$ cat config.mk
export PLATFORM = asap7
export DESIGN_NAME = i_mem_prefetch
export DESIGN_NICKNAME = d
export VERILOG_FILES = /design/src/rtl/i_mem_pkg.sv /design/src/rtl/i_mem_pf_fifo.sv /design/src/rtl/i_mem_prefetch.sv
export SDC_FILE = /design/constraint.sdc
export NUM_CORES = 1
export LEC_CHECK = 0
export BUFFER_PORTS_ARGS = -buffer_cell BUFx2_ASAP7_75t_R
export CORE_MARGIN = 1
export CORE_UTILIZATION = 40
export CORNER = WC
export DETAILED_ROUTE_END_ITERATION = 10
export PLACE_DENSITY = 0.74
export SLEW_MARGIN = 20
export SYNTH_ARGS = -nofsm -noshare
export SYNTH_HDL_FRONTEND = slang
export SYNTH_SLANG_ARGS = --single-unit
$ cat constraint.sdc
# times in ps, capacitances in fF
create_clock -name clk -period 430 [get_ports clk]
set_clock_uncertainty 10 [all_clocks]
set_input_delay 43 -clock clk [delete_from_list [all_inputs] [get_ports clk]]
set_output_delay 43 -clock clk [all_outputs]
set_load 5 [all_outputs]
$ cat src/rtl/i_mem_pkg.sv
// Shared constants, in-flight stage type and a count-width helper for the
// instruction prefetcher and its buffer.
package i_mem_pkg;

  localparam logic [7:0] I_MEM_FILL_BYTE  = 8'h00;
  localparam int         BRAM_LATENCY_MAX = 4;

  typedef struct packed {
    logic vld;
    logic zf;
  } fl_stage_t;

  // A count register must hold the value DEPTH itself, hence the extra bit.
  function automatic int cnt_width(input int depth);
    return $clog2(depth) + 1;
  endfunction

endpackage

$ cat src/rtl/i_mem_pf_fifo.sv
// Byte circular buffer: push at tail, pop at head, flush empties it in one edge.
// Head byte is combinational; the caller guarantees it never pushes while full.
module i_mem_pf_fifo
  import i_mem_pkg::*;
#(
  parameter int DEPTH = 4,
  parameter int CW    = 3
) (
  input  logic          clk,
  input  logic          rst,
  input  logic          i_push,
  input  logic [7:0]    i_push_dat,
  input  logic          i_pop,
  input  logic          i_flush,
  output logic [7:0]    o_head_dat,
  output logic [CW-1:0] o_cnt
);

  localparam int PW = $clog2(DEPTH);

  logic [7:0]    r_mem [DEPTH];
  logic [PW-1:0] r_wr_ptr;
  logic [PW-1:0] r_rd_ptr;
  logic [CW-1:0] r_cnt;
  logic          w_do_push;
  logic          w_do_pop;

  assign w_do_push = i_push && !i_flush;
  assign w_do_pop  = i_pop && !i_flush && (r_cnt != '0);

  always_ff @(posedge clk) begin
    if (w_do_push) r_mem[r_wr_ptr] <= i_push_dat;
  end

  always_ff @(posedge clk) begin
    if (rst || i_flush) begin
      r_wr_ptr <= '0;
      r_rd_ptr <= '0;
      r_cnt    <= '0;
    end else begin
      if (w_do_push) r_wr_ptr <= r_wr_ptr + 1'b1;
      if (w_do_pop)  r_rd_ptr <= r_rd_ptr + 1'b1;
      if (w_do_push && !w_do_pop)      r_cnt <= r_cnt + 1'b1;
      else if (w_do_pop && !w_do_push) r_cnt <= r_cnt - 1'b1;
    end
  end

  assign o_cnt      = r_cnt;
  assign o_head_dat = (r_cnt != '0) ? r_mem[r_rd_ptr] : I_MEM_FILL_BYTE;

endmodule

$ cat src/rtl/i_mem_prefetch.sv
// Sequential instruction prefetcher between a byte fetch port and a BRAM of latency L.
// Hits ack in the request cycle; a jump acks L+2 cycles later; issue stops when credit runs out.
module i_mem_prefetch
  import i_mem_pkg::*;
#(
  parameter int I_ADDR_WIDTH = 16,
  parameter int I_MEM_LENGTH = 1024,
  parameter int BRAM_LATENCY = 1,
  parameter int PF_DEPTH     = 4
) (
  input  logic                    clk,
  input  logic                    rst,
  input  logic                    i_req,
  input  logic [I_ADDR_WIDTH-1:0] i_addr,
  output logic                    i_ack,
  output logic [7:0]              i_rdata,
  output logic                    m_en,
  output logic [I_ADDR_WIDTH-1:0] m_addr,
  input  logic [7:0]              m_rdata
);

  localparam int CW      = cnt_width(PF_DEPTH);
  localparam int ASPACE  = 1 << I_ADDR_WIDTH;
  localparam int MEM_TOP = (I_MEM_LENGTH > ASPACE) ? ASPACE : I_MEM_LENGTH;
  localparam logic [I_ADDR_WIDTH:0] MEM_LIMIT = (I_ADDR_WIDTH+1)'(MEM_TOP);
  localparam logic [CW:0]           CREDITS   = (CW+1)'(PF_DEPTH);

  logic [I_ADDR_WIDTH-1:0] r_ha;
  logic [I_ADDR_WIDTH-1:0] r_nf;
  logic                    r_nf_wrap;
  fl_stage_t               r_fl [BRAM_LATENCY];

  logic [CW-1:0] w_cnt;
  logic [7:0]    w_head;
  logic [CW:0]   w_inflight;
  logic [CW:0]   w_used;
  logic          w_hit;
  logic          w_miss;
  logic          w_credit;
  logic          w_issue;
  logic          w_in_range;
  logic          w_push;
  logic [7:0]    w_push_dat;
  fl_stage_t     w_fl_out;

  assign w_hit  = i_req && (w_cnt != '0) && (i_addr == r_ha);
  assign w_miss = i_req && (i_addr != r_ha);

  // Credit is taken from registered state only, so a pop frees space one cycle later.
  always_comb begin
    w_inflight = '0;
    for (int k = 0; k < BRAM_LATENCY; k++)
      w_inflight = w_inflight + {{CW{1'b0}}, r_fl[k].vld};
  end

  assign w_used     = {1'b0, w_cnt} + w_inflight;
  assign w_credit   = (w_used < CREDITS);
  assign w_issue    = !rst && !w_miss && w_credit;
  assign w_in_range = !r_nf_wrap && ({1'b0, r_nf} < MEM_LIMIT);

  assign w_fl_out   = r_fl[BRAM_LATENCY-1];
  assign w_push     = w_fl_out.vld && !w_miss;
  assign w_push_dat = w_fl_out.zf ? I_MEM_FILL_BYTE : m_rdata;

  // Once the fetch address rolls over the top, it keeps zero-filling until a jump.
  always_ff @(posedge clk) begin
    if (rst) begin
      r_ha      <= '0;
      r_nf      <= '0;
      r_nf_wrap <= 1'b0;
      for (int k = 0; k < BRAM_LATENCY; k++) r_fl[k] <= '0;
    end else if (w_miss) begin
      r_ha      <= i_addr;
      r_nf      <= i_addr;
      r_nf_wrap <= 1'b0;
      for (int k = 0; k < BRAM_LATENCY; k++) r_fl[k] <= '0;
    end else begin
      if (w_hit) r_ha <= r_ha + 1'b1;
      if (w_issue) begin
        r_nf <= r_nf + 1'b1;
        if (&r_nf) r_nf_wrap <= 1'b1;
      end
      r_fl[0] <= '{vld: w_issue, zf: !w_in_range};
      for (int k = 1; k < BRAM_LATENCY; k++) r_fl[k] <= r_fl[k-1];
    end
  end

  i_mem_pf_fifo #(
    .DEPTH (PF_DEPTH),
    .CW    (CW)
  ) u_fifo (
    .clk        (clk),
    .rst        (rst),
    .i_push     (w_push),
    .i_push_dat (w_push_dat),
    .i_pop      (w_hit),
    .i_flush    (w_miss),
    .o_head_dat (w_head),
    .o_cnt      (w_cnt)
  );

  assign m_en    = w_issue && w_in_range;
  assign m_addr  = r_nf;
  assign i_ack   = w_hit && !rst;
  assign i_rdata = rst ? I_MEM_FILL_BYTE : w_head;

endmodule

==> results of run 1 <==
-- cells in the final DEF (no fill, tap or decap), types with 9 or more instances in the layout --
master,Yosys,routed
DFFHQNx1,76,75
AO21x1,10,10
AO32x1,9,9
XNOR2x1,15,15
OAI21x1,23,23
AOI21x1,19,19
OR4x1,16,16
INVx1,53,53
OA211x2,18,18
BUFx3,7,16
OAI22x1,13,13
AND2x4,0,10
NOR2x1,19,18
XNOR2x2,16,16
AND2x2,25,16
OR2x2,12,12
BUFx4,0,9
AND3x1,29,28
BUFx2,26,131
NAND2x1,43,36
BUFx6f,0,24
OA21x2,28,29
OR3x1,34,33
-- where the power goes --
| group | switching, uW | total (uW) | internal (uW) |
|---|---|---|---|
| clock network | 68.5 | 131 | 62.3 |
| registers | 10.0 | 189 | 179 |
| logic | 43.2 | 93.0 | 48.9 |
-- worst max-delay path: stages (launching register included) --
cell and delay (ps):
DFFHQNx1 92, XNOR2x2 59, OR4x1 69, NOR2x1 28, AO21x1 37, AND4x1 53, AND2x4 35, BUFx6f 27
-- kinds of logic (layout without fill, tap and decap cells) --
logic type                Yosys count  in the layout  share of synthesized area [%]
AOI/OAI and AO/OA                 135            137                           24.4
xor gates and xnor gates           32             32                           8.11
buffers and inverters              87            253                           7.50
DFF                                76             76                           33.6
and+or+nand+nor                   191            195                           26.4
-- state kept, by name, summed over array words and instances, names as in the netlist, named ones only --
| name | flops |
|---|---|
| u_fifo.o_cnt | 3 |
| u_fifo.r_rd_ptr | 2 |
| r_ha | 16 |
| r_nf_wrap | 1 |
| u_fifo.r_wr_ptr | 2 |
| m_addr | 16 |
| u_fifo.r_mem | 32 |
| r_fl | 2 |
-- stage by stage --
step / worst slack, ps / setup TNS, ps
floorplan: -51.8 / -2823
global placement: -41.4 / -2080
detailed placement: -47.1 / -2377
CTS: -113 / -3543
global route: -136 / -5033
finish: -121 / -4164
-- metal layers --
layer	GRT usage, %	part of all wire [%]	vias up
M1	-	-	2122
M2	17.5	33	2966
M3	19.7	54	342
M4	3.12	11	40
M5	2.16	2.7	0
M6	0	0	0
M7	0	0	-
-- timing repair --
item | in CTS | in global routing
setup endpoints to repair | 83 | 85
pin swaps | 37 | 23
hold buffers | 14 | 0
gates cloned | 13 | 2
resized for setup | 79 | 28
hold endpoints to repair | 16 | 0
setup buffers | 22 | 12
-- worst max path at each step --
| stage | start | to | slack [ps] |
|---|---|---|---|
| floorplan | m_addr[1] | m_addr[13] | -52 |
| global placement | r_ha[4] | u_fifo.r_mem[1][2] | -41 |
| detailed placement | r_ha[1] | r_ha[10] | -47 |
| CTS | r_ha[2] | m_en | -113 |
| global route | r_ha[2] | m_en | -136 |
| finish | r_ha[2] | m_en | -121 |
-- final cells by class --
| class | count | area [sq um] |
|---|---|---|
| Multi-Input combinational cell | 364 | 41.0 |
| Tap cell | 94 | 2.74 |
| Timing Repair Buffer | 184 | 17.0 |
| Clock inverter | 5 | 0.977 |
| Clock buffer | 11 | 1.56 |
| Fill cell | 745 | 74.7 |
| Sequential cell | 76 | 22.2 |
| Inverter | 53 | 2.32 |
==> impl_metrics.json, run 1 <==
{
  "outcome": "complete, but fails checks",
  "failed_checks": "setup timing",
  "p_leak_uw": 1.16,
  "r2r_start": "r_ha[2]",
  "maxCapViolCount": 0,
  "num_rows": 47,
  "finalSetupViolCount": 85,
  "drtIter0Drc": 165,
  "n_antenna_cell": 0,
  "setup.worst_path.class": "reg2out",
  "grt_pass1_vias": 5224,
  "cts.sinks": 76,
  "final_nets": 715,
  "gp_congestion": 0.570,
  "overflow": 0,
  "dr.pass1.iters": 4,
  "p_total_uw": 413,
  "hold_slack_ps": 4.23,
  "ys_seq_elements": 76,
  "hpwlAfterDp_um": 1110,
  "fp.dieArea_sq_um": 220,
  "worst_pin_slew_ps": 189,
  "syn_area_sq_um": 65.9,
  "hp-start": "i_addr[9]",
  "final_antenna_net_count": 0,
  "routedWlPerCell_um": 2.06,
  "grt_usage_pct": 8.84,
  "grt_max_degree": 33,
  "yosysWarnings": 1,
  "die_h_um": 14.8,
  "place_inst": 714,
  "start_util_pct": 40.6,
  "final_core_utilization_pct": 54.0,
  "regToRegSetupSlack_ps": -65,
  "cp.arrival_ps": 498,
  "synth_top_area_cell": "DFFHQNx1",
  "layoutNonFillerInstCount": 787,
  "end_kind": "output pin",
  "core_area_sq_um": 162,
  "async_reset_ff_share_pct": 0,
  "synth_most_common_cell": "DFFHQNx1",
  "hold_violations": 0,
  "min_period_over_period_pct": 128,
  "synth_top_cells_by_count": "DFFHQNx1, INVx1, NAND2x1",
  "rsz0062_at_grt": "true",
  "wl_m2_um": 527,
  "yosysSeqAreaShare_pct": 33.6,
  "clk_pin_slew_worst_paths_ps": 43,
  "critPathRequiredTime_ps": 377,
  "final.setup.worst_slack_ps": -121,
  "synth_area_leaders": "DFFHQNx1, NAND2x1, OR3x1",
  "boundaryPins": 53,
  "cts_root_buf": "BUFx4",
  "synth_cells": 521,
  "synthDistinctLibCells": 31,
  "cts_buffers": 9,
  "clock_path_buffers": 2,
  "fin_crit_ps": 551,
  "yosysTopAreaCellShare_pct": 33.6,
  "final_area_sq_um": 87.7,
  "clk_latency_ps": 97,
  "syn_to_final_growth_pct": 33.0,
  "max_freq_ghz": 1.82,
  "startpoint_type": "flip-flop",
  "vias_per_cell": 6.95,
  "hold_end": "r_ha[9]",
  "ys.flop_type": "DFFHQNx1",
  "ir_worst_vdd_uv": 1800,
  "grt_pass1_wl_um": 2520,
  "crit_fanout": 2,
  "dieWidth_um": 14.8,
  "r2r_cells": 10,
  "wirelength_um": 1620,
  "dr_wl_m4_um": 170,
  "htreeDepth": 3,
  "num_vias": 5470,
  "maxSlewViolCount": 0,
  "synth.avg_cell_area_sq_um": 0.127,
  "min_path_cells": 4,
  "placed_area_sq_um": 76.6,
  "drc_errors": 0,
  "hp-class": "in2reg",
  "layout-drive-gt1-share_pct": 47.5,
  "synth.net_count": 548,
  "cts_tree": "built",
  "numPortBuffers": 52,
  "slew_headroom_pct": 40.8,
  "reg2reg_to": "r_ha[0]",
  "power.density_mw_per_mm2": 4710,
  "dr_wl_m3_um": 876
}
Power figures use the tool's default switching activity.
==> run 2: changes to the inputs <==
CORE_UTILIZATION = 38   (was 40)
HOLD_SLACK_MARGIN = 3.0   (was default)
PLACE_DENSITY = 0.71   (was 0.74)
==> impl_metrics.json, run 2 (synthesized netlist as in run 1, its figures left out) <==
{
  "critPathRequiredTime_ps": 377,
  "max_freq_ghz": 1.81,
  "final_common_cell": "BUFx2",
  "use_m2_pct": 17.1,
  "worst_pin_slew_ps": 181,
  "outcome": "complete, but fails checks",
  "grt_busiest_layer": "M3",
  "dr.pass1.iters": 4,
  "maxCapViolCount": 0,
  "routedWlPerCell_um": 1.93,
  "grt_max_degree": 33,
  "boundaryPins": 53,
  "ir_worst_vdd_uv": 1500,
  "hold_violations": 0,
  "setup.worst_path.class": "reg2out",
  "die_h_um": 15.2,
  "crit_path_cell_trace": "XNOR2x2 > OR4x1 > NOR2x1 > AO21x1 > AND4x1 > AND2x4 > BUFx6f",
  "final_nets": 702,
  "vias_per_cell": 6.76,
  "clk_latency_ps": 97,
  "min_period_over_period_pct": 128,
  "crit_path_max_incr_delay_ps": 91,
  "syn_to_final_growth_pct": 26.8,
  "num_vias": 5247,
  "numPortBuffers": 52,
  "slew_headroom_pct": 43.4,
  "hold_end": "m_addr[10]",
  "p_leak_uw": 1.06,
  "final_area_sq_um": 83.6,
  "finalSetupViolCount": 85,
  "hp-class": "in2reg",
  "wirelength_um": 1500,
  "layout.filler_cells": 844,
  "cp.arrival_ps": 499,
  "grt_pass1_wl_um": 2370,
  "start_util_pct": 38.8,
  "hpwlAfterDp_um": 1120,
  "fin_crit_ps": 552,
  "overflow": 0,
  "grt.m4_usage_pct": 2.29,
  "clock_path_buffers": 2,
  "placed_area_sq_um": 76.7,
  "maxSlewViolCount": 0,
  "gp_congestion": 0.576,
  "failed_checks": "setup timing",
  "r2r_cells": 11,
  "hp-start": "i_addr[10]",
  "pre_cts_ws_ps": -50.9,
  "regToRegSetupSlack_ps": -87,
  "num_rows": 48,
  "crit_fanout": 3,
  "clk_pin_slew_worst_paths_ps": 43,
  "m3_usage_pct": 17.8,
  "grt_usage_pct": 8.06,
  "final.setup.tns_ps": -4652,
  "r2r_start": "r_ha[2]",
  "end_kind": "output pin",
  "layout-drive-gt1-share_pct": 45.3,
  "final.setup.worst_slack_ps": -122,
  "drtIter0Drc": 88,
  "p_total_uw": 381,
  "cts_root_buf": "BUFx4",
  "drc_errors": 0,
  "mostFrequentLayoutCells": "BUFx2, DFFHQNx1, INVx1, NAND2x1, OR3x1",
  "cts_buffers": 9,
  "slowest_stage": "DFFHQNx1",
  "rsz0062_at_grt": "true",
  "startpoint_type": "flip-flop",
  "power.density_mw_per_mm2": 4560,
  "core_area_sq_um": 170,
  "final_antenna_net_count": 0,
  "final_core_utilization_pct": 49.2,
  "reg2reg_to": "u_fifo.r_mem[1][0]",
  "cts_tree": "built",
  "htreeDepth": 3,
  "cts.sinks": 76,
  "dieWidth_um": 15.2,
  "n_antenna_cell": 0,
  "min_path_cells": 4,
  "largest_register_ffs": 32,
  "largest_register": "u_fifo.r_mem",
  "fp.dieArea_sq_um": 230,
  "grt_pass1_vias": 5060
}
==> run 2: cell types whose count changed in the layout (fill, tap and decap cells not counted), moves of 6 or more <==
cell,delta
NAND2x2,-6
AND2x4,-7
AND2x2,+6
BUFx6f,-8
BUFx2,+11
NAND2x1,+6
==> run 2: cell type report <==
class / count / area, sq um / share of cell area, %
flip-flops and latches: 76 / 22.2 / 26.5
multi-input cells: 359 / 39.4 / 47.1
repair buffers: 176 / 15.2 / 18.2
inverters: 53 / 2.32 / 2.77
clock buffers: 10 / 0.991 / 1.19
clock inverters: 6 / 0.802 / 0.959
well taps: 96 / 2.80 / 3.35
==> run 2: power by group <==
part	internal (uW)	leakage, uW	total [uW]	switching (uW)
clock network	38.3	0.0258	104	65.5
logic	46.5	0.811	88.2	40.9
registers	179	0.223	189	9.96
total	264	1.06	381	116
==> run 2: per-stage QoR <==
| step | hold slack, ps | instances |
|---|---|---|
| final | 9.08 | 776 |
| after global routing | 5.43 | 776 |
| after CTS | 3.82 | 769 |
| after detailed placement | 66.2 | 717 |
| after global placement | 65.8 | 717 |
| after floorplan | 41.4 | 521 |
==> run 2: repair_timing <==
action | 4_1_cts | 5_1_grt
hold buffers | 15 | 2
setup buffers | 13 | 6
resized for setup | 39 | 7
setup endpoints to repair | 83 | 85
gates cloned | 8 | 0
hold endpoints to repair | 27 | 2
pin swaps | 18 | 15
==> run 2: critical path: cells and delay by family, from the launching register on <==
family,cells,cell delay [ps]
XOR/XNOR,1,59
flip-flops,1,91
AO/OA/AOI/OAI,1,39
buffers and inverters,1,26
AND/OR/NAND/NOR,4,186
==> run 2: how the worst max path moves through the flow <==
stage | to | slack [ps] | startpoint
3_3_place_gp | u_fifo.r_mem[0][1] | -42 | r_ha[2]
3_5_place_dp | u_fifo.r_mem[0][4] | -51 | r_ha[2]
4_1_cts | m_en | -126 | r_ha[2]
2_1_floorplan | m_addr[13] | -52 | m_addr[1]
6_report | m_en | -122 | r_ha[2]
5_1_grt | m_en | -138 | r_ha[2]
==> run 2: routing by layer <==
layer | part of all wire [%] | vias to the layer above | routed length, um
M1 | - | 2081 | -
M2 | 36 | 2862 | 543
M3 | 53 | 265 | 790
M4 | 8.7 | 39 | 130
M5 | 2.1 | 0 | 31
M6 | 0 | 0 | 0
M7 | 0 | - | 0
